### config.mk
export PLATFORM = ihp-sg13g2
export DESIGN_NAME = donut_ascii_framer_flat
export DESIGN_NICKNAME = d
export VERILOG_FILES = /design/src/rtl/donut_pkg.sv /design/src/rtl/donut_ascii_framer_if.sv /design/src/rtl/donut_glyph_lut.sv /design/src/rtl/donut_ascii_framer.sv /design/src/flat_wrapper.sv
export SDC_FILE = /design/constraint.sdc
export NUM_CORES = 1
export LEC_CHECK = 0
export ABC_CLOCK_PERIOD_IN_PS = 1600
export BUFFER_PORTS_ARGS = -buffer_cell sg13g2_buf_2
export CORE_MARGIN = 17
export CORE_UTILIZATION = 58
export CTS_CLUSTER_SIZE = 7
export DETAILED_ROUTE_END_ITERATION = 16
export GPL_ROUTABILITY_DRIVEN = 0
export GPL_TIMING_DRIVEN = 0
export HOLD_SLACK_MARGIN = 0.02
export PLACE_DENSITY_LB_ADDON = 0.25
export SLEW_MARGIN = 40
export SYNTH_ARGS = -nofsm -noshare
export SYNTH_HDL_FRONTEND = slang
export SYNTH_SLANG_ARGS = --single-unit
export TNS_END_PERCENT = 10
### constraint.sdc
create_clock -name clk -period 1.6 [get_ports clk]
set_clock_uncertainty 0.2 [all_clocks]
set_input_delay 0.32 -clock clk [delete_from_list [all_inputs] [get_ports clk]]
set_output_delay 0.32 -clock clk [all_outputs]
set_load 0.05 [all_outputs]
### src/rtl/donut_pkg.sv
// Shared constants and types for the donut ASCII framer: byte codes, the glyph palette
// and the framer state encoding.
package donut_pkg;

  localparam logic [7:0] ChEsc   = 8'h1B;
  localparam logic [7:0] ChLbr   = 8'h5B;
  localparam logic [7:0] ChHome  = 8'h48;
  localparam logic [7:0] ChCr    = 8'h0D;
  localparam logic [7:0] ChLf    = 8'h0A;
  localparam logic [7:0] ChAt    = 8'h40;
  localparam logic [7:0] ChSpace = 8'h20;

  localparam int unsigned NumGlyphs = 12;

  // Darkest to brightest: " .,-~:;=!*#$@ "
  localparam logic [7:0] GlyphTable [NumGlyphs] = '{
    8'h2E, 8'h2C, 8'h2D, 8'h7E, 8'h3A, 8'h3B,
    8'h3D, 8'h21, 8'h2A, 8'h23, 8'h24, 8'h40
  };

  typedef enum logic [2:0] {
    StHome0,
    StHome1,
    StHome2,
    StPix,
    StCr,
    StLf
  } framer_state_e;

endpackage

### src/rtl/donut_ascii_framer_if.sv
// Pixel input and transmitter output bundle of the framer; master is the framer side.
interface donut_ascii_framer_if;

  logic       pix_valid;
  logic [3:0] pix_lum;
  logic       pix_ready;
  logic       tx_start;
  logic [7:0] tx_data;
  logic       tx_txe;
  logic       frame_done;

  modport master (
    input  pix_valid,
    input  pix_lum,
    output pix_ready,
    output tx_start,
    output tx_data,
    input  tx_txe,
    output frame_done
  );

  modport slave (
    output pix_valid,
    output pix_lum,
    input  pix_ready,
    input  tx_start,
    input  tx_data,
    output tx_txe,
    input  frame_done
  );

endinterface

### src/rtl/donut_glyph_lut.sv
// Combinational luminance-to-ASCII palette lookup.
module donut_glyph_lut
  import donut_pkg::*;
(
  input  logic [3:0] lum,
  output logic [7:0] glyph
);

  always_comb begin
    glyph = ChAt;
    if (lum < 4'(NumGlyphs)) begin
      glyph = GlyphTable[lum];
    end else if (lum == 4'hF) begin
      glyph = ChSpace;
    end
  end

endmodule

### src/rtl/donut_ascii_framer.sv
// Converts a luminance pixel stream into ASCII bytes framed with ESC [ H per frame and
// CR LF per row, feeding a start/data/txe transmitter through a one-byte holding register.
module donut_ascii_framer
  import donut_pkg::*;
#(
  parameter int unsigned COLS = 80,
  parameter int unsigned ROWS = 24
) (
  input  logic                  clk,
  input  logic                  rst,
  donut_ascii_framer_if.master  bus
);

  localparam int unsigned ColW = (COLS > 1) ? $clog2(COLS) : 1;
  localparam int unsigned RowW = (ROWS > 1) ? $clog2(ROWS) : 1;
  localparam logic [ColW-1:0] ColLast = ColW'(COLS - 1);
  localparam logic [RowW-1:0] RowLast = RowW'(ROWS - 1);

  framer_state_e   state_q, state_d;
  logic [ColW-1:0] col_q, col_d;
  logic [RowW-1:0] row_q, row_d;
  logic            obuf_valid_q, obuf_valid_d;
  logic [7:0]      obuf_data_q, obuf_data_d;
  logic            last_lf_q, last_lf_d;
  logic            frame_done_q, frame_done_d;

  logic       load_ok;
  logic       consume;
  logic       load_en;
  logic [7:0] load_byte;
  logic [7:0] pix_glyph;

  donut_glyph_lut u_glyph_lut (
    .lum   (bus.pix_lum),
    .glyph (pix_glyph)
  );

  // The holding register may be refilled in the same cycle it is drained.
  assign load_ok = !obuf_valid_q || bus.tx_txe;
  assign consume = obuf_valid_q && bus.tx_txe;

  always_comb begin
    state_d   = state_q;
    col_d     = col_q;
    row_d     = row_q;
    load_en   = 1'b0;
    load_byte = ChEsc;

    case (state_q)
      StHome0: begin
        load_byte = ChEsc;
        load_en   = load_ok;
        if (load_en) state_d = StHome1;
      end
      StHome1: begin
        load_byte = ChLbr;
        load_en   = load_ok;
        if (load_en) state_d = StHome2;
      end
      StHome2: begin
        load_byte = ChHome;
        load_en   = load_ok;
        if (load_en) state_d = StPix;
      end
      StPix: begin
        load_byte = pix_glyph;
        load_en   = load_ok && bus.pix_valid;
        if (load_en) begin
          if (col_q == ColLast) begin
            col_d   = '0;
            state_d = StCr;
          end else begin
            col_d = col_q + ColW'(1);
          end
        end
      end
      StCr: begin
        load_byte = ChCr;
        load_en   = load_ok;
        if (load_en) state_d = StLf;
      end
      StLf: begin
        load_byte = ChLf;
        load_en   = load_ok;
        if (load_en) begin
          if (row_q == RowLast) begin
            row_d   = '0;
            state_d = StHome0;
          end else begin
            row_d   = row_q + RowW'(1);
            state_d = StPix;
          end
        end
      end
      default: state_d = StHome0;
    endcase
  end

  always_comb begin
    obuf_valid_d = obuf_valid_q;
    obuf_data_d  = obuf_data_q;
    last_lf_d    = last_lf_q;
    if (load_en) begin
      obuf_valid_d = 1'b1;
      obuf_data_d  = load_byte;
      last_lf_d    = (state_q == StLf) && (row_q == RowLast);
    end else if (consume) begin
      obuf_valid_d = 1'b0;
      obuf_data_d  = 8'h00;
      last_lf_d    = 1'b0;
    end
    // last_lf_q tags the byte currently held, so this fires only when the frame's final LF leaves.
    frame_done_d = consume && last_lf_q;
  end

  always_ff @(posedge clk) begin
    if (rst) begin
      state_q      <= StHome0;
      col_q        <= '0;
      row_q        <= '0;
      obuf_valid_q <= 1'b0;
      obuf_data_q  <= 8'h00;
      last_lf_q    <= 1'b0;
      frame_done_q <= 1'b0;
    end else begin
      state_q      <= state_d;
      col_q        <= col_d;
      row_q        <= row_d;
      obuf_valid_q <= obuf_valid_d;
      obuf_data_q  <= obuf_data_d;
      last_lf_q    <= last_lf_d;
      frame_done_q <= frame_done_d;
    end
  end

  assign bus.pix_ready  = (state_q == StPix) && load_ok;
  assign bus.tx_start   = obuf_valid_q;
  assign bus.tx_data    = obuf_data_q;
  assign bus.frame_done = frame_done_q;

endmodule
### src/flat_wrapper.sv
// flat-port wrapper written by rule: the top's interface ports become plain ports
module donut_ascii_framer_flat import donut_pkg::*;
#(
  parameter int unsigned COLS = 80,
  parameter int unsigned ROWS = 24
)
  (clk, rst, bus_pix_valid, bus_pix_lum, bus_pix_ready, bus_tx_start, bus_tx_data, bus_tx_txe, bus_frame_done);
  donut_ascii_framer_if bus_i ();
  input  logic clk;
  input  logic rst;
  input wire logic [$bits(bus_i.pix_valid)-1:0] bus_pix_valid;
  input wire logic [$bits(bus_i.pix_lum)-1:0] bus_pix_lum;
  output wire logic [$bits(bus_i.pix_ready)-1:0] bus_pix_ready;
  output wire logic [$bits(bus_i.tx_start)-1:0] bus_tx_start;
  output wire logic [$bits(bus_i.tx_data)-1:0] bus_tx_data;
  input wire logic [$bits(bus_i.tx_txe)-1:0] bus_tx_txe;
  output wire logic [$bits(bus_i.frame_done)-1:0] bus_frame_done;
  assign bus_i.pix_valid = bus_pix_valid;
  assign bus_i.pix_lum = bus_pix_lum;
  assign bus_pix_ready = bus_i.pix_ready;
  assign bus_tx_start = bus_i.tx_start;
  assign bus_tx_data = bus_i.tx_data;
  assign bus_i.tx_txe = bus_tx_txe;
  assign bus_frame_done = bus_i.frame_done;
  donut_ascii_framer #(.COLS(COLS), .ROWS(ROWS)) u_core (.clk(clk), .rst(rst), .bus(bus_i));
endmodule
**Yosys cells after proc, flatten, opt, wreduce, memory -nomap -nowiden**

Memory sizes are Yosys's and may differ from the RTL's.
Index checks and enable logic that the tools add are counted.

- Reduce and logical (&&, ||, !) cells: 13
- Shift-type cells: 0
- Multipliers: 0
- Div/mod/pow operators: 0
- Mux-type cells: 22
- Magnitude comparators: 2
- Bitwise logic cells: 1
- Eq/ne operators: 15
- Add/subtract/negate cells: 2

Operators by type and width:

| operator | number |
|---|---|
| two-way mux 8 bit | 5 |
| one-hot mux 8 bit (5 select lines) | 1 |
| two-way mux 3 bit | 7 |
| one-hot mux 3 bit (6 select lines) | 1 |
| two-way mux 7 bit | 2 |
| != test 2 x 1 -> 1 bit, second input constant | 7 |
| adder 7 x 1 -> 7 bit, second input constant | 1 |
| equality test 7 bit, second input constant | 1 |
| AND reduction 7 bit | 1 |
| equality test 3 x 2 -> 1 bit, second input constant | 2 |
| equality test 3 bit, second input constant | 2 |
| adder 5 x 1 -> 5 bit, second input constant | 1 |
| equality test 5 bit, second input constant | 1 |
| >= comparator 5 bit, second input constant | 1 |
| logical AND 1 bit | 5 |
| two-way mux 5 bit | 1 |
| NOT 4 -> 5 bit | 1 |
| OR reduction 5 bit | 1 |
| equality test 4 bit, second input constant | 1 |
| less-than comparator 4 bit, second input constant | 1 |
| AND reduction 2 bit | 2 |
| equality test 3 x 1 -> 1 bit, second input constant | 1 |
| logical NOT 3 bit | 1 |
| two-way mux 1 bit | 3 |
| other kinds (5) | 5 |

- RAM bits: 0
- Output and inout port bits: 11
- Bits in latches: 0
- Bits of input ports: 8
- Logic and storage cells: 63
- Register bits after elaboration: 26
- Memory bits (read-only): 128
- Memories: 1

Memory list:

| memory | depth | bits a word | read ports | clocked after memory_dff | wr ports | RTL line | text |
|---|---|---|---|---|---|---|---|
| (no name shown) | 16 | 8 | 1 | 0 | 0 | donut_glyph_lut.sv:12 | `glyph = GlyphTable[lum];` |

**Longest topological paths before layout**

Gate-level depths: netlist of run 1.

- Word-level depth: 7
- Mapped depth: 6
- Depth with buffers taken out: 4

**Hierarchy**

A second synthesis of run 1 with hierarchy kept.

- Cell total of the unflattened synthesis: 182
- Area total of the unflattened synthesis: 2,815.9 um^2

Modules (own cells, without submodules):

| module | cells an instance | seq. area each (um^2) | times used | area each (um^2) |
|---|---|---|---|---|
| donut_ascii_framer | 158 | 1,273.7 | 1 | 2,572.8 |
| donut_glyph_lut | 24 | 0.0 | 1 | 243.1 |

**Least setup slack after synthesis of run 1**

OpenSTA, ideal clock, no wires.

- Kind: reg2out
- From: reg u_core.state_q[2]
- To: out bus_pix_ready
- Path slack: 249 ps
- Arrival: 831 ps
- Data required time: 1,080 ps
- Stages on the path, launching flop included: 4
- Buffers on the path: 1
- Path through: dfrbpq_1 > buf_8 > nand3b_1 > nor2_1

- Longest elaborated chain between the ends: 2

RTL lines:

| what | RTL line | text |
|---|---|---|
| from (decl) | donut_ascii_framer.sv:19 | `framer_state_e state_q, state_d;` |
| from (signal assigned) | donut_ascii_framer.sv:118 | `state_q <= StHome0;` |
| from (signal assigned) | donut_ascii_framer.sv:126 | `state_q <= state_d;` |
| equality test 3 x 2 -> 1 bit | donut_ascii_framer.sv:136 | `assign bus.pix_ready = (state_q == StPix) && load_ok;` |
| logical AND 1 bit | donut_ascii_framer.sv:136 |  |
| to (decl) | flat_wrapper.sv:13 | `output wire logic [$bits(bus_i.pix_ready)-1:0] bus_pix_ready;` |

Every way passes these cells.

**Final worst setup path of run 1**

Ends and elaborated chain as after synthesis.

==> results.txt, run 1 <==
Status: finished clean
DR WL Metal4: 347 um
Placed Cells: 226
Post-Syn Area per Cell: 14.97 um2
Slew Limit Fails: 0
Final period util: 94.15%
Ys Warns: 1
FF+latch count, synth: 25
Net Sw Power: 0.2463 mW
Worst slack at placement: 26.06 ps
Initial Utilization: 61.62%
Post-route Metal2 wirelength: 2.466 mm
DRC: 0
Finished Layout Cells: 236
Area growth syn-to-layout: 17.33%
Detail Placement HPWL: 3.629 mm
DRT antenna net count: 0
Clock Path Buffers: 2
Clk pin slew, worst setup/hold paths: 70 ps
Final-report hold violation count: 0
Pwr dens: 389.0 nW/um2
Static leakage: 86.50 nW
GRT Util Overall: 6.839%
Internal Power: 0.9766 mW
WL per Instance: 19.58 um
DIE WIDTH: 102.0 um
DR vias: 1372
HP Class: register to register
# nets final: 243
Sequential Power Share: 71.1%
CP arrival: 990 ps
Crit. End Element: primary output
CTS buffer count: 5
Setup crit start kind: register
Setup tns final: 0 ps
Vias per Instance: 5.814
Worst VDD drop: 2754 uV
Sequential area share after synthesis: 45.70%
Cell Rows: 17
Slew headroom: 91.51%
Final WL: 4.620 mm
Clock Sinks: 25
Share of layout cells above drive strength 1: 11.44%
Metal3 WL: 1.806 mm
Setup Viol. Count Final: 0
Clk network pwr share: 16.7%
Initial drt markers: 129
Hold buffers post-CTS: 0
Final Critical Period: 1506 ps
Comb power frac: 12.2%
Worst Path Max Fanout: 8
RSZ-0062 raised after global routing: true
Clock Root Buffer: buf_2
First-pass GRT wire length: 8.085 mm
Sw Share: 20.14%
Vias in the first global route: 1369
Post-Synthesis Cells: 179
Worst-margin pin slew: 212.9 ps
Setup ws final: 93.59 ps
Crit Path Category: register to primary output
Initial antenna violation count: 0
Chip Height: 102.0 um
Die area: 10400 um2
Taps Inserted: 0
WP data required: 1080 ps
Insertion delay to the later sink of the worst-skew pair: 210 ps
Power Total: 1.223 mW
Antenna Cells: 0
PortBufs: 16
Number of I/O pins: 19
Hold Worst Slack: 88.82 ps
Core Area: 4349 um2
Pre-antenna DRT Iters: 4
Largest net degree at the start of global routing: 9
H-tree depth: 2
Peak Freq: 663.8 MHz
Total global routing overflow: 0
Synthesized area: 2680 um2
TritonCTS clock tree: built
Max-fanout violation count: 0
Yosys cell types: 31
Max-Cap Viols: 0
through the flow:
stage          area [um2]  util, %
2_1_floorplan        2854        -
3_3_place_gp         2999    68.96
3_5_place_dp         3050    70.13
4_1_cts              3126    71.88
5_1_grt              3144    72.30
6_report             3144    72.30
flip-flops by register name, summed over array words and instances (netlist names):
register / cells
u_core.state_q: 3
u_core.bus.tx_data: 7
u_core.col_q: 7
u_core.bus.tx_start: 1
u_core.row_q: 5
u_core.last_lf_q: 1
u_core.bus.frame_done: 1
cells in the final DEF (no fill, tap or decap), types with 5 or more instances in the layout:
master     n
buf_1     16
tiehi     25
nand4_1    5
inv_1     14
buf_2     21
o21ai_1   14
nand3_1    9
nand3b_1   5
a21oi_1   21
nor2_1    14
dfrbpq_1  25
nand2_1   15
nand2b_1   7
nor2b_1    5
routing by layer:
layer / GRT usage [%] / share of wire [%]
Metal2: 19.42 / 53
Metal3: 9.044 / 39
Metal4: 0.4202 / 7.5
Metal5: 0 / 0
logic make-up after synthesis:
family                    share of synthesized area [%]
AOI/OAI and AO/OA                                 14.62
xor gates and xnor gates                          4.333
buffers and inverters                             5.281
DFF                                               45.70
muxes                                            0.6771
other                                            0.5417
and+or+nand+nor                                   28.84
final cells by class:
cell class,instances,area [um2]
multi-input combinational,132,1310
sequential,25,1225
fill,215,1205
timing repair buffer,25,217.7
tie,26,188.7
buffer,9,81.65
inverter,11,59.88
clock buffer,5,45.36
clock inverter,3,16.33
synth_stat cells (all sizes together):
library cell / count / area, um2
or3: 4 / 50.80
or4: 2 / 29.03
nor4: 3 / 43.55
nand2: 15 / 108.9
tiehi: 1 / 7.258
nand2b: 7 / 63.50
inv: 11 / 59.88
dfrbpq: 25 / 1225
o21ai: 14 / 127.0
a22oi: 3 / 32.55
or2: 3 / 27.22
mux2: 1 / 18.14
nor2: 14 / 101.6
a221oi: 2 / 29.03
a21oi: 21 / 190.5
xnor2: 4 / 58.06
and4: 1 / 14.52
tielo: 1 / 7.258
nand4: 5 / 54.43
xor2: 4 / 58.06
buf: 9 / 81.65
and2: 3 / 27.22
and3: 1 / 12.70
nor3: 3 / 27.22
nor2b: 7 / 67.13
nand3b: 5 / 63.50
nand3: 9 / 81.65
a21o: 1 / 12.70
worst max-delay path, cell delays in order, from the launching register on:
cell	delay [ps]
dfrbpq_1	200
buf_8	80
buf_2	110
nand3b_1	150
nor2_1	90
buf_4	150
final timing paths:
path | endpoint | cells after the start | from | slack (ps)
max reg2reg | u_core.col_q[5]$_SDFFE_PP0P_ | 7 | u_core.state_q[2]$_SDFFE_PP0P_ | 110
min | u_core.bus.frame_done$_SDFF_PP0_ | 1 | u_core.last_lf_q$_SDFFE_PP0P_ | 90
min reg2reg | u_core.bus.frame_done$_SDFF_PP0_ | 1 | u_core.last_lf_q$_SDFFE_PP0P_ | 90
max | bus_pix_ready | 5 | u_core.state_q[2]$_SDFFE_PP0P_ | 90
power by group through the flow:
| stage | clock network (mW) | logic, mW | registers (mW) |
|---|---|---|---|
| global route | 0.238 | 0.166 | 0.869 |
| detailed placement | 0 | 0.145 | 0.888 |
| floorplan | 0 | 0.0748 | 0.913 |
| global placement | 0 | 0.137 | 0.887 |
| finish | 0.204 | 0.149 | 0.870 |
| CTS | 0.211 | 0.147 | 0.869 |
what timing repair did:
item	CTS	global route
setup endpoints to repair	1	9
setup buffers	2	0
pin swaps	0	1
cloned	0	0
resized for setup	0	4
hold endpoints to repair	0	0
No activity file was read; power rests on OpenSTA's default activity.
==> run 2: changes to the inputs <==
--- a/config.mk
+++ b/config.mk
@@ -5,6 +5,7 @@
 export SDC_FILE = /design/constraint.sdc
 export NUM_CORES = 1
 export LEC_CHECK = 0
+export ABC_AREA = 1
 export ABC_CLOCK_PERIOD_IN_PS = 1600
 export BUFFER_PORTS_ARGS = -buffer_cell sg13g2_buf_2
 export CORE_MARGIN = 17
@@ -12,7 +13,6 @@
 export CTS_CLUSTER_SIZE = 7
 export DETAILED_ROUTE_END_ITERATION = 16
 export GPL_ROUTABILITY_DRIVEN = 0
-export GPL_TIMING_DRIVEN = 0
 export HOLD_SLACK_MARGIN = 0.02
 export PLACE_DENSITY_LB_ADDON = 0.25
 export SLEW_MARGIN = 40
==> run 2 against run 1 <==
Against the previous run:
- total power up 32%
- maximum frequency is 1.7% higher
- area after synthesis down 1.5%
- critical endpoint unchanged
- critical path depth down 2
- clock power hardly changed
- design area decreased by 4.7%
- synthesized cell count rose by 6.7%
- global-route usage decreased by 0.65 points
- worst hold slack lost 3.0 ps
==> results.txt, run 2 <==
Most frequent cell after synthesis: nand2_1
Simple-Gate Fraction of Synth Area: 34.98% (+6.1 points)
Synthesized area: 2640 um2 (-1.5%)
Post-Syn Area per Cell: 13.82 um2 (-7.7%)
Sequential area share after synthesis: 46.39% (+0.69 points)
Final instance area: 2996 um2 (-4.7%)
Detail Placement HPWL: 3.496 mm (-3.7%)
Register-to-register setup slack: 190 ps (+80 ps)
TritonCTS clock tree: built
H-tree depth: 2 (unchanged)
Slew Limit Fails: 0 (unchanged)
Worst-margin pin slew: 190.6 ps (-22.30 ps)
Final-report hold violation count: 0 (unchanged)
Pre-antenna DRT Iters: 4 (unchanged)
Largest family of logic cells by synthesized area: simple AND/OR/NAND/NOR gates
Clk pin slew, worst setup/hold paths: 70 ps (about the same)
First-pass GRT wire length: 7.279 mm (-10%)
Total global routing overflow: 0 (unchanged)
Power Total: 1.616 mW (+32%)
Final period util: 92.62% (-1.5 points)
GRT Util Overall: 6.186% (-0.65 points)
Commonest cells after routing, fill and taps aside: nand2_1 (46), tiehi (25), dfrbpq_1 (24), nor2_1 (23), buf_2 (23)
Die area: 10300 um2 (-1.0%)
Crit Path Category: register to primary output
Static leakage: 86.32 nW (-0.20%)
Slew headroom: 92.40% (+0.89 points)
Crit. End Element: primary output
Peak Freq: 674.8 MHz (+1.7%)
Share of layout cells above drive strength 1: 13.69% (+2.3 points)
HP Class: input port to register
Max-Cap Viols: 0 (unchanged)
Post-synthesis xor/xnor area fraction: 1.649% (-2.7 points)
Area growth syn-to-layout: 13.47%
Initial Utilization: 61.57% (about the same)
PortBufs: 17 (+1)
Post-Synthesis Cells: 191 (+6.7%)
Largest net degree at the start of global routing: 9 (unchanged)
Setup Viol. Count Final: 0 (unchanged)
Reg-to-reg endpoint: u_core.bus.tx_data[1]$_SDFFE_PP0P_
Reg2reg start: u_core.state_q[1]$_SDFFE_PP0P_
Vias per Instance: 5.436 (-6.5%)
WP data required: 1080 ps (about the same)
Fill cells: 242 (+13%)
Status: finished clean
Clock Path Buffers: 2 (unchanged)
FF+latch count, synth: 25 (unchanged)
Max-fanout violation count: 0 (unchanged)
CP arrival: 960 ps (-30 ps)
Critical Path Max Stage Delay: 280 ps (+80 ps)
Ys Warns: 1 (unchanged)
FF-to-FF path depth: 8 (+1)
Initial antenna violation count: 0 (unchanged)
DR WL Metal4: 97 um (-72%)
DRC: 0 (unchanged)
Vias in the first global route: 1316 (-3.9%)
# nets final: 248 (+2.1%)
Top FF cell, synth: dfrbpq_1
Most instantiated cells after synthesis: nand2_1 (46), dfrbpq_1 (25), nor2_1 (23), a21oi_1 (17), nand3_1 (14)
Clock Root Buffer: buf_2
Insertion delay to the later sink of the worst-skew pair: 210 ps (about the same)
Core Area: 4287 um2 (-1.4%)
CTS buffer count: 5 (unchanged)
Setup tns final: 0 ps (unchanged)
Setup crit start kind: register
Worst VDD drop: 3607 uV (+31%)
Taps Inserted: 0 (unchanged)
Fraction of synthesized area in multiplexers: 0% (-0.68 points)
DIE WIDTH: 101.5 um (-0.50%)
Final WL: 4.411 mm (-4.5%)
Critical path launch point: u_core.state_q[1]$_SDFFE_PP0P_
Crit path to: bus_pix_ready
RSZ-0062 raised after global routing: false
Pwr dens: 539.4 nW/um2 (+39%)
WL per Instance: 18.30 um (-6.5%)
Placed Area: 2925 um2 (-4.1%)
DRT antenna net count: 0 (unchanged)
Number of I/O pins: 19 (unchanged)
Cell Rows: 17 (unchanged)
Cell chain of the critical path: nand3_1 -> nor2_1 -> buf_2
Leading cell type in the layout, fill and taps excluded: nand2_1
Yosys cell types: 25 (-19%)
Crit path max-delay cell type: dfrbpq_1
Compound-cell area share of the yosys netlist: 9.278% (-5.3 points)
DR vias: 1310 (-4.5%)
Initial drt markers: 85 (-34%)
Chip Height: 101.5 um (-0.50%)
Metal3 WL: 1.909 mm (+5.7%)
Yosys top cell area share: 46.39% (+0.69 points)
Worst Path Max Fanout: 7 (-1)
Area leader, netlist: dfrbpq_1
Clock Sinks: 25 (unchanged)
Antenna Cells: 0 (unchanged)
Synth area leaders: dfrbpq_1 (46%), nand2_1 (13%), nor2_1 (6.3%)
Final Critical Period: 1482 ps (-24.51 ps)
Post-route Metal2 wirelength: 2.385 mm (-3.3%)
[run 2: cell types whose count changed after synthesis, moves of 4 or more]
cell,change
nand3_1,+5
nor2_2,+4
nor2b_1,+4
nand2_1,+31
nand3b_1,-5
a21oi_1,-4
nand4_1,-5
o21ai_1,-7
nor3_1,+7
nor2_1,+9
or3_1,-4
buf_1,-5
[run 2: worst min path at each step]
stage                                  start                               end  slack [ps]  depth (start not counted)
6_report                          bus_tx_txe  u_core.bus.frame_done$_SDFF_PP0_          90                          3
4_1_cts                           bus_tx_txe  u_core.bus.frame_done$_SDFF_PP0_          80                          3
3_5_place_dp   u_core.last_lf_q$_SDFFE_PP0P_  u_core.bus.frame_done$_SDFF_PP0_          80                          2
3_3_place_gp   u_core.last_lf_q$_SDFFE_PP0P_  u_core.bus.frame_done$_SDFF_PP0_          70                          2
5_1_grt                           bus_tx_txe  u_core.bus.frame_done$_SDFF_PP0_          70                          3
2_1_floorplan  u_core.last_lf_q$_SDFFE_PP0P_  u_core.bus.frame_done$_SDFF_PP0_          60                          2
[run 2: power breakdown]
part / internal (mW) / total, mW / switching (mW)
Clock: 0.0686 / 0.201 / 0.132
Sequential: 0.941 / 0.993 / 0.0518
Combinational: 0.146 / 0.423 / 0.276
Total: 1.16 / 1.62 / 0.460
[run 2: layout make-up]
| cell class | instances | area, um2 | share of cell area [%] |
|---|---|---|---|
| Inverter | 16 | 107.1 | 3.574 |
| Tie cell | 26 | 188.7 | 6.299 |
| Clock inverter | 3 | 16.33 | 0.5451 |
| Timing Repair Buffer | 23 | 199.6 | 6.663 |
| Multi-Input combinational cell | 143 | 1212 | 40.46 |
| Clock buffer | 5 | 45.36 | 1.514 |
| Sequential cell | 25 | 1227 | 40.94 |
[run 2: per-stage QoR]
stage | setup slack [ps] | std cells | utilization, % | hold WS (ps)
2_1_floorplan | 265.5 | 215 | - | 58.65
3_3_place_gp | 179.4 | 232 | 68.22 | 73.36
3_5_place_dp | 132.8 | 232 | 68.22 | 77.47
4_1_cts | 46.48 | 240 | 69.66 | 77.97
5_1_grt | 43.94 | 241 | 69.87 | 74.71
6_report | 118.1 | 241 | 69.87 | 85.80
[run 2: logic make-up (layout without fill, tap and decap cells)]
| group | count (synthesis) | in the layout |
|---|---|---|
| DFF | 25 | 25 |
| other | 2 | 26 |
| AOI/OAI and AO/OA | 26 | 26 |
| and+or+nand+nor | 114 | 114 |
| buffers and inverters | 21 | 47 |
| xor gates and xnor gates | 3 | 3 |
[run 2: critical path, delay by kind of cell, from the launching register on]
kind,cells,cell delay (ps)
and+or+nand+nor,2,300
DFF,1,280
buffers and inverters,1,180
[run 2: routing by layer]
| layer | up-vias | track usage (%) | share of wire, % |
|---|---|---|---|
| Metal1 | 697 | - | - |
| Metal2 | 591 | 16.02 | 54 |
| Metal3 | 20 | 9.498 | 43 |
| Metal4 | 2 | 0.1409 | 2.2 |
| Metal5 | - | 0 | 0.41 |
[run 2: what timing repair did]
item / 4_1_cts / 5_1_grt
setup buffers: 0 / 1
gates resized for setup: 0 / 1
endpoints found under the setup margin: 0 / 1
hold buffers: 0 / 0
==> run 3: changes to the inputs <==
--- a/config.mk
+++ b/config.mk
@@ -8,6 +8,7 @@
 export ABC_AREA = 1
 export ABC_CLOCK_PERIOD_IN_PS = 1600
 export BUFFER_PORTS_ARGS = -buffer_cell sg13g2_buf_2
+export CORE_ASPECT_RATIO = 0.9
 export CORE_MARGIN = 17
 export CORE_UTILIZATION = 58
 export CTS_CLUSTER_SIZE = 7
==> run 3 against run 2 <==
Against the previous run:
- critical path type unchanged
- via count is 1.9% lower
- largest power group unchanged
- setup slack lost 9.1 ps
- utilization grew 0.71 points
==> results.txt, run 3 (synthesized netlist as in run 2, its figures left out) <==
Status: finished clean
Critical Path Max Stage Delay: 290 ps (about the same)
Detail Placement HPWL: 3.524 mm (+0.80%)
Vias per Instance: 5.354 (-1.5%)
Total global routing overflow: 0 (unchanged)
Worst Path Max Fanout: 8 (+1)
Die area: 10300 um2 (about the same)
Final WL: 4.280 mm (-3.0%)
Initial Utilization: 61.86% (+0.29 points)
Pre-antenna DRT Iters: 4 (unchanged)
CP arrival: 970 ps (about the same)
Core Area: 4267 um2 (-0.47%)
WL per Instance: 17.83 um (-2.6%)
Static leakage: 89.20 nW (+3.3%)
Largest net degree at the start of global routing: 9 (unchanged)
Setup tns final: 0 ps (unchanged)
Crit path max-delay cell type: dfrbpq_1
Vias in the first global route: 1297 (-1.4%)
TritonCTS clock tree: built
WP data required: 1080 ps (about the same)
Crit. End Element: primary output
Leading cell type in the layout, fill and taps excluded: nand2_1
DRC: 0 (unchanged)
Number of I/O pins: 19 (unchanged)
Initial antenna violation count: 0 (unchanged)
Post-layout util: 70.58% (+0.71 points)
PostCTS Resize Cnt: 0 (unchanged)
Clock Root Buffer: buf_4
Hold buffers post-CTS: 0 (unchanged)
DRT antenna net count: 0 (unchanged)
Pwr dens: 552.7 nW/um2 (+2.5%)
GRT Util Overall: 6.208% (+0.021 points)
Antenna Cells: 0 (unchanged)
Cell chain of the critical path: inv_8 -> nand3_1 -> nor2_1 -> buf_2
HP Class: input port to register
Setup Viol. Count Final: 0 (unchanged)
Cell Rows: 16 (-1)
RSZ-0062 raised after global routing: false
Final-report hold violation count: 0 (unchanged)
Clk pin slew, worst setup/hold paths: 50 ps (-20 ps)
Taps Inserted: 0 (unchanged)
Final instance area: 3012 um2 (+0.55%)
Clock Path Buffers: 2 (unchanged)
Peak Freq: 670.7 MHz (-0.61%)
Insertion delay to the later sink of the worst-skew pair: 200 ps (about the same)
Post-CTS Setup Inserts: 0 (unchanged)
Slew headroom: 90.85% (-1.5 points)
Final Critical Period: 1491 ps (+9.109 ps)
Share of layout cells above drive strength 1: 12.92% (-0.78 points)
Commonest cells after routing, fill and taps aside: nand2_1 (46), dfrbpq_1 (25), tiehi (25), nor2_1 (23)
H-tree depth: 2 (unchanged)
First-pass GRT wire length: 7.063 mm (-3.0%)
PortBufs: 17 (unchanged)
Clock Sinks: 25 (unchanged)
Area growth syn-to-layout: 14.09%
Power Total: 1.665 mW (+3.0%)
DIE WIDTH: 105.1 um (+3.6%)
Max-Cap Viols: 0 (unchanged)
Setup crit start kind: register
Final period util: 93.19% (+0.57 points)
DR vias: 1285 (-1.9%)
Worst-margin pin slew: 229.4 ps (+38.85 ps)
Crit Path Category: register to primary output
CTS buffer count: 5 (unchanged)
Chip Height: 98.01 um (-3.4%)
# nets final: 247 (-0.40%)
Initial drt markers: 81 (-4.7%)
Worst VDD drop: 4657 uV (+29%)
Slew Limit Fails: 0 (unchanged)
Max-fanout violation count: 0 (unchanged)
Placed Area: 2923 um2 (about the same)
## run 3: cell types whose count changed in the layout (fill, tap and decap cells not counted)
| cell | delta |
|---|---|
| buf_2 | -6 |
| dfrbpq_1 | +1 |
| buf_4 | +5 |
| dfrbpq_2 | -1 |
## run 3: worst paths after layout
| path | slack (ps) | end | cells after the start | startpoint |
|---|---|---|---|---|
| setup / recovery | 110 | bus_pix_ready | 4 | u_core.state_q[2]$_SDFFE_PP0P_ |
| hold / removal | 80 | u_core.row_q[4]$_SDFFE_PP0P_ | 2 | rst |
| setup reg to reg | 180 | u_core.bus.tx_data[5]$_SDFFE_PP0P_ | 7 | u_core.state_q[2]$_SDFFE_PP0P_ |
| hold reg to reg | 110 | u_core.bus.tx_data[3]$_SDFFE_PP0P_ | 2 | u_core.bus.tx_data[3]$_SDFFE_PP0P_ |
## run 3: metal layers
layer   global-route usage (%)  routed length, um  up-vias
Metal1                       -                  -      700
Metal2                   15.98               2325      553
Metal3                   9.665               1855       32
Metal4                       0                 99        0
Metal5                       0                  0        -
## run 3: metrics by stage
stage	setup WS [ps]	hold slack, ps	instances
after detailed placement	79.59	77.25	232
final	109.0	84.52	240
after floorplan	265.5	58.65	215
after global routing	31.49	80.13	240
after CTS	97.07	82.20	240
after global placement	157.0	75.30	232
## run 3: worst max-delay path: cells and delay by family, from the launching register on
| kind | cells | cell delay [ps] |
|---|---|---|
| DFF | 1 | 290 |
| and+or+nand+nor | 2 | 270 |
| buffers and inverters | 2 | 210 |
## run 3: area by class of cell
type	instances	area, um2
Timing Repair Buffer	22	190.5
Fill cell	212	1256
Sequential cell	25	1225
Clock inverter	3	16.33
Clock buffer	5	72.58
Multi-Input combinational cell	143	1212
Tie cell	26	188.7
Inverter	16	107.1
## run 3: power by group
group          switching (mW)  internal, mW
sequential             0.0495         0.946
combinational           0.269         0.144
clock                   0.135         0.121
